==> src/rtl/inst_aligner.sv <==
// Fetch-side halfword queue: re-aligns sequential 32-bit memory words into whole
// 16-bit or 32-bit RV32IMC instructions, including 32-bit ones straddling a word.
module inst_aligner #(
  parameter logic [31:0] RESET_PC = 32'h0000_0000,
  parameter int          ADDR_W   = 12,
  parameter int          DEPTH    = 4
) (
  input  logic              clk,
  input  logic              nrst,
  input  logic              if_en,
  input  logic              flush,
  input  logic [31:0]       flush_target,
  output logic              imem_en,
  output logic [ADDR_W-1:0] imem_addr,
  input  logic [31:0]       imem_rdata,
  output logic [31:0]       if_inst,
  output logic [31:0]       if_pc,
  output logic              if_is_c,
  output logic              buffer_stall
);

  localparam int CNT_W = $clog2(DEPTH + 1);

  logic [15:0]       q_q [DEPTH];
  logic [15:0]       q_d [DEPTH];
  logic [CNT_W-1:0]  count_q, count_d;
  logic [ADDR_W-1:0] fetch_wa_q, fetch_wa_d;
  logic              inflight_q;
  logic              skip_q, skip_d;
  logic [31:0]       pc_q, pc_d;

  logic              head_c, stall_raw, space_ok, pop, push;
  logic [15:0]       push_hw0, push_hw1;
  int                pop_n, push_n, base;

  // Output decode straight from the queue head; forced to reset values while nrst is high
  assign head_c       = (q_q[0][1:0] != 2'b11);
  assign stall_raw    = (count_q == '0) | ((count_q == CNT_W'(1)) & !head_c);
  assign buffer_stall = nrst | stall_raw;
  assign if_is_c      = !nrst & (count_q != '0) & head_c;
  assign if_pc        = nrst ? RESET_PC : pc_q;
  assign if_inst      = (nrst | (count_q == '0)) ? 32'h0 :
                        head_c ? {16'h0, q_q[0]} : {q_q[1], q_q[0]};

  // Only request when the queue can absorb this word plus any word already in flight
  assign space_ok  = (int'(count_q) + (inflight_q ? 2 : 0) + 2) <= DEPTH;
  assign imem_en   = !nrst & (flush | space_ok);
  assign imem_addr = flush ? flush_target[ADDR_W+1:2] : fetch_wa_q;

  assign pop      = if_en & !stall_raw & !flush;
  assign push     = inflight_q & !flush;
  assign push_hw0 = skip_q ? imem_rdata[31:16] : imem_rdata[15:0];
  assign push_hw1 = imem_rdata[31:16];

  always_comb begin
    pop_n  = pop ? (head_c ? 1 : 2) : 0;
    push_n = push ? (skip_q ? 1 : 2) : 0;
    base   = int'(count_q) - pop_n;
    for (int i = 0; i < DEPTH; i++) begin
      q_d[i] = q_q[i];
      if (i + pop_n < int'(count_q))        q_d[i] = q_q[i + pop_n];
      else if (i == base && push_n >= 1)    q_d[i] = push_hw0;
      else if (i == base + 1 && push_n == 2) q_d[i] = push_hw1;
    end

    count_d    = CNT_W'(int'(count_q) - pop_n + push_n);
    pc_d       = pop ? (pc_q + (head_c ? 32'd2 : 32'd4)) : pc_q;
    fetch_wa_d = imem_en ? (fetch_wa_q + ADDR_W'(1)) : fetch_wa_q;
    skip_d     = push ? 1'b0 : skip_q;

    // A redirect empties the queue and restarts fetch at the target word
    if (flush) begin
      count_d    = '0;
      pc_d       = flush_target & ~32'd1;
      fetch_wa_d = flush_target[ADDR_W+1:2] + ADDR_W'(1);
      skip_d     = flush_target[1];
    end
  end

  always_ff @(posedge clk) begin
    if (nrst) begin
      count_q    <= '0;
      inflight_q <= 1'b0;
      skip_q     <= 1'b0;
      pc_q       <= RESET_PC;
      fetch_wa_q <= RESET_PC[ADDR_W+1:2];
    end else begin
      count_q    <= count_d;
      inflight_q <= imem_en;
      skip_q     <= skip_d;
      pc_q       <= pc_d;
      fetch_wa_q <= fetch_wa_d;
    end
  end

  always_ff @(posedge clk) begin
    q_q <= q_d;
  end

endmodule

==> config.mk <==
export PLATFORM = ihp-sg13g2
export DESIGN_NAME = inst_aligner
export DESIGN_NICKNAME = d
export VERILOG_FILES = /design/src/rtl/inst_aligner.sv
export SDC_FILE = /design/constraint.sdc
export NUM_CORES = 1
export LEC_CHECK = 0
export BUFFER_PORTS_ARGS = -buffer_cell sg13g2_buf_2
export CORE_ASPECT_RATIO = 0.9
export CORE_MARGIN = 20
export CORE_UTILIZATION = 45
export DETAILED_ROUTE_END_ITERATION = 16
export MAX_ROUTING_LAYER = Metal4
export PLACE_DENSITY = 0.66
export SLEW_MARGIN = 30
export SYNTH_ARGS = -nofsm -noshare
export SYNTH_HDL_FRONTEND = slang
export SYNTH_SLANG_ARGS = --single-unit
==> constraint.sdc <==
create_clock -name clk -period 3.57 [get_ports clk]
set_input_delay 0.357 -clock clk [delete_from_list [all_inputs] [get_ports clk]]
set_output_delay 0.357 -clock clk [all_outputs]
set_load 0.02 [all_outputs]
# Word level (Yosys, flattened, before mapping)
# Cells that the tools add are included.
[word_totals]
mem_count = 0
ff_bits = 113
ram_bits = 0
latchBits = 0
output_inout_bits = 79
romBits = 0
wordCells = 120
[classes]
muxes = 41
n_bitwise = 15
n_addsub = 11
magnitude_cmp = 10
mul = 0
div = 0
reduce_logical = 24
shift = 0
n_eq_ne = 9
[ops]
columns = ["cell", "n"]
rows = [
  ["16-bit two-way mux", 21],
  ["32-bit two-way mux", 5],
  ["16-bit binary-select mux with 2-bit select", 4],
  ["32-bit by 3-bit >= comparator with 1-bit output (second input constant)", 4],
  ["32-bit by 4-bit < comparator with 1-bit output", 3],
  ["3-bit NOT with 32-bit output", 3],
  ["3-bit by 32-bit == test with 1-bit output (first input constant)", 2],
  ["32-bit logical NOT", 2],
  ["12-bit two-way mux", 3],
  ["32-bit by 3-bit adder with 32-bit output", 1],
  ["2-bit by 32-bit == test with 1-bit output (first input constant)", 1],
  ["2-bit NOT with 32-bit output", 1],
  ["12-bit by 1-bit adder with 12-bit output (second input constant)", 2],
  ["3-bit nonzero test", 5],
  ["4-bit by 2-bit adder with 5-bit output (second input constant)", 2],
  ["2-bit two-way mux", 5],
  ["3-bit by 4-bit == test with 1-bit output (first input constant)", 2],
  ["1-bit logical AND", 8],
  ["1-bit AND", 7],
  ["2-bit by 2-bit adder with 3-bit output (first input constant)", 2],
  ["2-bit nonzero test", 3],
  ["5-bit by 3-bit less-or-equal comparator with 1-bit output (second input constant)", 1],
  ["3-bit by 2-bit adder with 4-bit output", 1],
  ["2-bit by 4-bit == test with 1-bit output (first input constant)", 1],
  ["14 further kinds", 21],
]

# Depth between registers and ports, before layout
# Gate-level depths: netlist of the first run.
[depth]
ltp_word = 15
depth_mapped = 10
depth_no_buf = 6

# Worst setup path after synthesis of the first run
# Ideal clock, no wire load.
[synth_timing]
kind = "input to register"
from = "input if_en"
to = "register q_q[11] (netlist bit)"
path_buffers = 4
arrival_ns = 1.374
path_slack_ns = 2.074
required_ns = 3.448
setup_ns = 0.122
stages = 10
path_cell_list = "buf_8 > nor2b_1 > buf_2 > nand4_1 > o21ai_1 > buf_4 > buf_4 > mux2_1 > a22oi_1 > nand2_1"
[synth_via]
elab_chain_cells = 9
[synth_lines]
columns = ["element", "line_no", "text"]
rows = [
  ["start, declared", "10", "input logic if_en,"],
  ["1-bit AND * (2 in series)", "50", "assign pop = if_en & !stall_raw & !flush;"],
  ["2-bit two-way mux *", "56", "pop_n = pop ? (head_c ? 1 : 2) : 0;"],
  ["branches (longest 6 deep; another with 4-bit by 2-bit adder with 5-bit output)", "--", ""],
  ["end signal, assigned", "97", "q_q <= q_d;"],
  ["end, declared", "24", "logic [15:0] q_q [DEPTH];"],
]
# Every way passes the cells marked *. The select of a mux whose other input is x is not followed.
# A chain may end at the register's enable or synchronous reset.

# Worst setup path after layout of the first run
[layout_timing]
from = "register count_q[2]"
to = "output if_inst[4]"
[layout_via]
elab_chain_cells = 3
[layout_lines]
columns = ["element", "line_no", "text"]
rows = [
  ["start, declared", "26", "logic [CNT_W-1:0] count_q, count_d;"],
  ["start signal, assigned", "88", "count_q <= count_d;"],
  ["3-bit logical NOT", "42", "assign if_inst = (nrst | (count_q == '0)) ? 32'h0 :"],
  ["1-bit bitwise OR", "42", ""],
  ["32-bit two-way mux", "42", ""],
  ["end, declared", "16", "output logic [31:0] if_inst,"],
]
# No other way between the ends.

==> results list, run 1 <==
* Via count: 8582
* Number of warnings issued by yosys: 1
* Peak supply drop: 8.41 mV
- The worst register-to-register path begins at count_q[0].
- Measured along the x axis, the die boundary spans 235 um.
- Type of element capturing the critical path: output pin
- Gates resized during post-CTS repair numbered 0.
- Setup repair after global routing left no endpoint under its margin.
- Overall track demand over capacity in global routing: 14.4%
- The routed design has 39.5 mm of wire.
- Number of max-fanout violations in the final report: 1
* Arrival time of the worst setup path: 1.86 ns
* Tap Cells: 0
- The worst pin sits at a relative slew slack of 73.1%.
* Failing checks: fanout limit
* Reg-to-reg endpoint: q_q[30]
- The detail route stage leaves a number of antenna-violating nets equal to 0.
- Global-route wire length before repair: 60.2 mm
- Setup violations remaining at the end of the flow were counted as 0.
- Worst clock skew: 0.00361 ns
- 147 I/O pins were placed.
- Clock tree synthesis selected as its root buffer the cell buf_8.
* Post-synthesis instance area: 15400 um^2
* Clk slew on worst S/H paths: 0.03 ns
- Dividing the detail-routed via count by the number of cells gives 6.26.
- Dividing total power by cell area gives a power density of 207 nW/um^2.
- The number of cells on the worst reg-to-reg path is 8.
- In this run the worst setup path terminates at if_inst[4].
* Number of placement rows: 45
- Share of post-route cells with drive strength above 1: 13.2%
- Of the available clock period, the critical path in the final layout requires 62.2%.
- From bottom edge to top edge, the die measures 215 um.
- Setup bufs post-CTS: 0
- CTS tree: done
- Number of standard cells after synthesis: 1098
- Of all nets on the critical path, the largest fanout is 8.
- In this run the number of H-tree levels came out at 4.
- After routing, the total negative slack on setup checks comes to 0 ns.
- The first detailed-routing pass took 6 iterations.
- The analysis attributes to cell leakage a power of 1020 nW.
- Post-route DRC: 0
- Total inserted antenna cells: 0
- The max-slew violation count is 0.
- Core area: 33100 um^2
* Worst min path class: input port to flop
- The number of hold buffers added after CTS was 0.
* Data required time at the worst endpoint: 3.21 ns
* Vias in the first global route: 8766
- Remaining Overflow, GRT: 0
- The most critical setup path has its startpoint at count_q[2].
* Initial antenna violation count: 0
* Maximum operating frequency: 0.450 GHz
* Post-detail-place hpwl: 31.1 mm
* Maximum number of pins on one net before global-route repair: 17
* Worst hold-check slack: 0.228 ns
- For flop-to-flop paths, the worst setup slack is 1.39 ns.
- Longest Clk Path Bufs: 2
- Number of library cell types mapped by synthesis: 38
- In this run the tool buffered the top-level ports with 144 buffer cells.
- Critical setup path kind: flop to output pin
- Final-report hold violation count: 0
- Final GP Congestion: 0.644
* Maximum capacitance violations: 0
- Initial core utilization: 46.5%
- The clock period could shrink to 2.22 ns.
- Number of storage elements in the synthesis netlist: 112
* Sequential-to-total area share from yosys stat: 35.7%
- Number of instances in the placed design: 1353
* Count of nets after finishing: 1440
* Number of buffers created by CTS: 17
- The worst setup path is launched from a flop.
* Outcome: finished, violations left
- Skew-Pair Late Insertion Delay: 0.30 ns
* Area growth from synthesis to final layout: 16.6%
- The startpoint identified for the worst hold timing path is flush_target[14].
- TritonCTS sink count: 112
* WL per Instance: 28.9 um
- Die ar.: 50600 um^2
* Number of cells in the finished layout apart from fillers: 1370
- The detailed router finished its first iteration with 435 violations.
- The average instance in the mapped netlist occupies 14.0 um^2.
- For the pin with the worst max-slew slack, the measured transition is 0.674 ns.
==> cell families (layout without fill, tap and decap cells) <==
kind of cell | Yosys count | after routing | share of synthesized area (%)
flip-flops | 112 | 112 | 35.7
other | 2 | 113 | 0.0944
AND/OR/NAND/NOR | 468 | 468 | 26.4
AO/OA/AOI/OAI | 282 | 282 | 19.3
XOR/XNOR | 33 | 33 | 3.11
multiplexers | 61 | 61 | 7.20
buffers and inverters | 140 | 301 | 8.19
==> worst max-delay path, cell delays in order (launching register included) <==
cell	delay (ns)
dfrbpq_1	0.25
buf_1	0.20
nor3_2	0.17
nor2_1	0.41
buf_1	0.29
and2_1	0.14
buf_2	0.10
==> layer usage <==
| metal | share of wire, % | wire, um | up-vias | track usage [%] |
|---|---|---|---|---|
| Metal2 | 48 | 18800 | 3946 | 23.8 |
| Metal4 | 4.3 | 1690 | 0 | 0.264 |
| Metal3 | 48 | 19000 | 308 | 17.9 |
| Metal5 | 0 | 0 | - | - |
| Metal1 | - | - | 4328 | - |
==> metrics by stage <==
step | instance area, um^2 | utilization (%) | setup slack (ns) | total power (W)
finish | 17900 | 54.2 | 1.35 | 0.00371
global route | 17900 | 54.2 | 1.13 | 0.00385
CTS | 17900 | 54.2 | 1.30 | 0.00371
detailed placement | 17200 | 52.0 | 1.31 | 0.00267
global placement | 17200 | 52.0 | 1.33 | 0.00265
floorplan | 16200 | - | 2.07 | 0.00249
==> registers in the layout (all words and copies together), names as in the netlist <==
name and cells:
count_q 3, fetch_wa_q 12, q_q 64, inflight_q 1, skip_q 1, pc_q 31
==> worst min-delay path by stage <==
stage / slack [ns] / cells past startpoint / to
after CTS: 0.20 / 3 / pc_q[14]
after floorplan: 0.27 / 2 / fetch_wa_q[10]
final: 0.23 / 3 / pc_q[14]
after global routing: 0.20 / 3 / pc_q[14]
after global placement: 0.29 / 2 / q_q[25]
after detailed placement: 0.29 / 2 / q_q[25]
==> cells in the final DEF (no fill, tap or decap), types with 5 or more instances in the layout <==
cell type and n:
a21o_1 34, a21oi_1 94, a221oi_1 37, a22oi_1 38
and2_1 50, and4_1 5, buf_1 98, buf_16 16
buf_2 145, dfrbpq_1 112, inv_1 39, mux2_1 61
nand2_1 130, nand2b_1 33, nand3_1 26, nand4_1 17
nor2_1 93, nor2b_1 41, nor3_1 27, nor3_2 6
nor4_1 18, o21ai_1 76, or2_1 6, tiehi 112
xnor2_1 14, xor2_1 19
==> layout make-up <==
cell class / instances / area (um^2)
inverters: 41 / 227
fillers: 1943 / 15100
clock buffers: 17 / 749
tie cells: 113 / 820
multi-input cells: 844 / 8620
flip-flops and latches: 112 / 5490
repair buffers: 243 / 2030
==> Yosys cell counts <==
| cell type | count | area share, % |
|---|---|---|
| inv_1 | 39 | 1.4 |
| o21ai_1 | 76 | 4.5 |
| nor4_2 | 4 | 0.57 |
| nand4_1 | 17 | 1.2 |
| nand2_1 | 130 | 6.1 |
| xor2_1 | 19 | 1.8 |
| buf_2 | 27 | 1.6 |
| nor3_2 | 6 | 0.64 |
| xnor2_1 | 14 | 1.3 |
| a21o_1 | 34 | 2.8 |
| nand3_1 | 26 | 1.5 |
| inv_2 | 2 | 0.094 |
| or3_1 | 1 | 0.083 |
| tielo | 1 | 0.047 |
| mux2_1 | 61 | 7.2 |
| a21oi_2 | 3 | 0.28 |
| a221oi_1 | 37 | 3.5 |
| tiehi | 1 | 0.047 |
| or4_1 | 1 | 0.094 |
| buf_8 | 10 | 1.5 |
| a22oi_1 | 38 | 2.7 |
| nand2b_1 | 33 | 1.9 |
| nor2_1 | 93 | 4.4 |
| or2_1 | 6 | 0.35 |
| nand2_2 | 2 | 0.14 |
| a21oi_1 | 94 | 5.5 |
| dfrbpq_1 | 112 | 36 |
| buf_4 | 14 | 1.3 |
| or2_2 | 1 | 0.071 |
| and3_1 | 3 | 0.25 |
| nand3b_1 | 3 | 0.25 |
| nor4_1 | 18 | 1.3 |
| nor3_1 | 27 | 1.6 |
| buf_1 | 48 | 2.3 |
| and2_2 | 1 | 0.071 |
| and4_1 | 5 | 0.47 |
| and2_1 | 50 | 2.9 |
| nor2b_1 | 41 | 2.4 |
==> power breakdown <==
group          total (W)  switching, W  internal, W
Sequential       0.00210      0.000136      0.00196
Clock            0.00104      0.000370     0.000671
Combinational   0.000570      0.000316     0.000254
Total            0.00371      0.000823      0.00289
No activity file was read; power rests on OpenSTA's default activity.
==> inputs of run 2 (changes only) <==
Clock period 3.57 ns to 2.15 ns, I/O delays scaled along.
==> results list, run 2 (synthesis gave the netlist of run 1 again) <==
- The count of TritonRoute iterations in the first routing pass came to 4 (-2).
* Worst rel slew slack: 80.8% (+7.7 points)
- Worst-margin pin slew: 0.481 ns (-0.194 ns)
- The share of power burned in registers came to 56.6% (about the same).
- Maximum operating frequency: 0.507 GHz
- The max-slew violation count was 0 (unchanged).
- Maximum capacitance violations: 0 (unchanged)
- Failing checks: fanout limit
- The placed standard-cell area came to 17400 um^2 (+1.2%).
- The setup TNS after final layout was 0 ns (unchanged).
- Final antenna-violating net count: 0 (unchanged)
* Critical Path Max Stage Delay: 0.27 ns (-0.14 ns)
- The setup slack at placement is 0.306 ns (-1.00 ns).
* Startpoint type of the worst setup path: flop
- Sw Pwr: 0.00135 W (+64%)
- The count of endpoints failing hold in the final timing report is 0 (unchanged).
* Most common cell on crit path: buf_1
* Setup bufs post-CTS: 0 (unchanged)
* Final worst-path cycle share: 91.7%
* Area taken by flip-flops and latches: 5490 um^2 (unchanged)
- Data required time at the worst endpoint: 1.93 ns (-1.28 ns)
* Final GP Congestion: 0.636 (-1.3%)
- Top cell family by delay on the critical path: buffers and inverters
- The starting utilization of the core area is 46.5% (unchanged).
- The worst-case vdd ir drop came to 9.25 mV (+9.9%).
- Among all stages on the critical path, the largest delay is contributed by dfrbpq_1.
* Arrival time of the worst setup path: 1.76 ns (-0.10 ns)
* Global-route wire length before repair: 60.0 mm (-0.29%)
* Internal power: 0.00480 W (+66%)
* Type of element capturing the critical path: output pin
- Register name with the most flops: q_q
* Number of max-fanout violations in the final report: 1 (unchanged)
* Metal3 Routed Length: 18.8 mm (-1.4%)
- The total detailed-routing wirelength was 38.9 mm (-1.7%).
* Skew-Pair Late Insertion Delay: 0.30 ns (about the same)
- Final standard cell area without fillers: 18100 um^2 (+1.2%)
* CTS hold repair buffers: 0 (unchanged)
* Via count: 8466 (-1.4%)
- The largest registers in the layout are q_q: 64 flops, pc_q: 31 flops, fetch_wa_q: 12 flops.
- The floorplan die height was 215 um (unchanged).
- The number of H-tree levels was 4 (unchanged).
- The post-detailed-placement half-perimeter wirelength came to 31.2 mm (+0.42%).
* RSZ-0062 raised after global routing: no
- The number of nets in the layout was 1454 (+0.97%).
* Number of buffers created by CTS: 17 (unchanged)
- Total inserted antenna cells: 0 (unchanged)
- The run finished, with violations left.
* Critical path, cell by cell: buf_1, buf_1, nor3_2, nor3_2, buf_1, and2_1, buf_2
- Critical setup path kind: flop to output pin
- The hold slack is 0.0886 ns (-0.139 ns).
- Post-route DRC: 0 (unchanged)
- Final period demand of the worst path: 1.97 ns
- The area enclosed by the die boundary came to 50600 um^2 (unchanged).
* TritonCTS sink count: 112 (unchanged)
- Area growth from synthesis to final layout: 17.9%
- Leaving out fill and tap cells, the most frequent cell in the layout is buf_2.
- Crit path max fanout: 8 (unchanged)
* Sum of buffers and inverters on the critical path: 4 (+1)
- Leakage component of the power: 1010 nW (-1.4%)
- The detail-routed via count per cell came to 6.12 (-2.3%).
- Metal4 WL: 1.12 mm (-34%)
- Clock tree synthesis selected as its root buffer the cell buf_8.
- Commonest non-fill, non-tap cells in the layout: buf_2 (148), nand2_1 (130), dfrbpq_1 (112), tiehi (112), buf_1 (103)
* Max reg flops: 64 (unchanged)
* CTS tree: done
- The total number of tap cells came to 0 (unchanged).
- Net switching fraction of the power: 22.0% (-0.21 points)
- Part of the power in combinational logic: 15.5% (about the same)
- The Metal2 wire length is 19.0 mm (+0.81%).
- The setup clock skew after layout came to 0.00418 ns (+0.000573 ns).
- Initial antenna violation count: 0 (unchanged)
* Final Setup Violations: 0 (unchanged)
* Number of filler instances in the final layout: 1965 (+1.1%)
- The number of rows created at floorplan came to 45 (unchanged).
* Count of port buffers added during placement: 144 (unchanged)
- The clock transition time at the flip-flop clock pins of the worst setup and hold paths is 0.03 ns (about the same).
- The clock network fraction of design power is 27.9% (-0.2 points).
* Number of cells upsized or downsized after cts: 0 (unchanged)
- The total area of multi-input combinational cells was 8620 um^2 (about the same).
- Vias in the first global route: 8783 (+0.19%)
- Core area: 33100 um^2 (unchanged)
* Worst min path class: input port to flop
- Worst Slack Setup Final: 0.179 ns (-1.17 ns)
- Boundary pin count: 147 (unchanged)
* Horizontal die dimension: 235 um (unchanged)
* Post-layout total power: 0.00615 W (+66%)
- Share of post-route cells with drive strength above 1: 13.8% (+0.59 points)
- Longest Clk Path Bufs: 2 (unchanged)
- Total power divided by cell area: 339 nW/um^2 (+64%)
- The per-cell routed wire length came to 28.1 um (-2.7%).
- The total congestion overflow after global routing is 0 (unchanged).
* Maximum number of pins on one net before global-route repair: 17 (unchanged)
* Drt initial violations: 554 (+27%)
- The all-layer global routing usage is 14.3% (-0.069 points).
[run 2: cell types whose count changed in the layout (fill, tap and decap cells not counted), sizes merged]
cell | before | now
buf | 260 | 274
[run 2: layer usage]
layer   vias to the layer above  share of wire, %  global-route usage [%]
Metal1                     4362                 -                       -
Metal2                     3877                49                    23.9
Metal3                      227                48                    17.9
Metal4                        0               2.9                       0
Metal5                        -                 0                       -
[run 2: final cells by class]
type	instances	share of cell area (%)
Tie cell	113	4.52
Clock buffer	17	4.13
Timing Repair Buffer	257	12.3
Sequential cell	112	30.3
Inverter	41	1.25
Multi-Input combinational cell	844	47.5
[run 2: worst reg2reg max path, stage delays in order, from the launching register on]
cell	delay, ns
dfrbpq_1	0.25
buf_1	0.19
buf_1	0.18
nor2_1	0.13
nor3_1	0.37
buf_1	0.29
a22oi_1	0.13
nor2_1	0.08
a221oi_1	0.05
inv_1	0.06
[run 2: per-stage QoR]
step           cells  util (%)
2_1_floorplan   1209         -
3_3_place_gp    1367      52.6
3_5_place_dp    1367      52.6
4_1_cts         1384      54.8
5_1_grt         1384      54.8
6_report        1384      54.8
[run 2: path summary, 6_finish.rpt]
| path | slack [ns] | from | cells past startpoint | end |
|---|---|---|---|---|
| worst max-delay path | 0.18 | count_q[1] | 7 | if_inst[22] |
| worst min-delay path | 0.09 | flush_target[14] | 3 | pc_q[14] |
| worst max register to register | 0.30 | count_q[2] | 9 | q_q[62] |
| worst min register to register | 0.30 | fetch_wa_q[10] | 2 | fetch_wa_q[10] |
[run 2: power by group through the flow]
| stage | combinational [W] | sequential (W) | clock, W |
|---|---|---|---|
| after CTS | 0.000940 | 0.00348 | 0.00174 |
| after global routing | 0.00106 | 0.00352 | 0.00182 |
| after global placement | 0.000916 | 0.00350 | 0 |
| final | 0.000952 | 0.00349 | 0.00172 |
| after detailed placement | 0.000936 | 0.00351 | 0 |
| after floorplan | 0.000722 | 0.00341 | 0 |
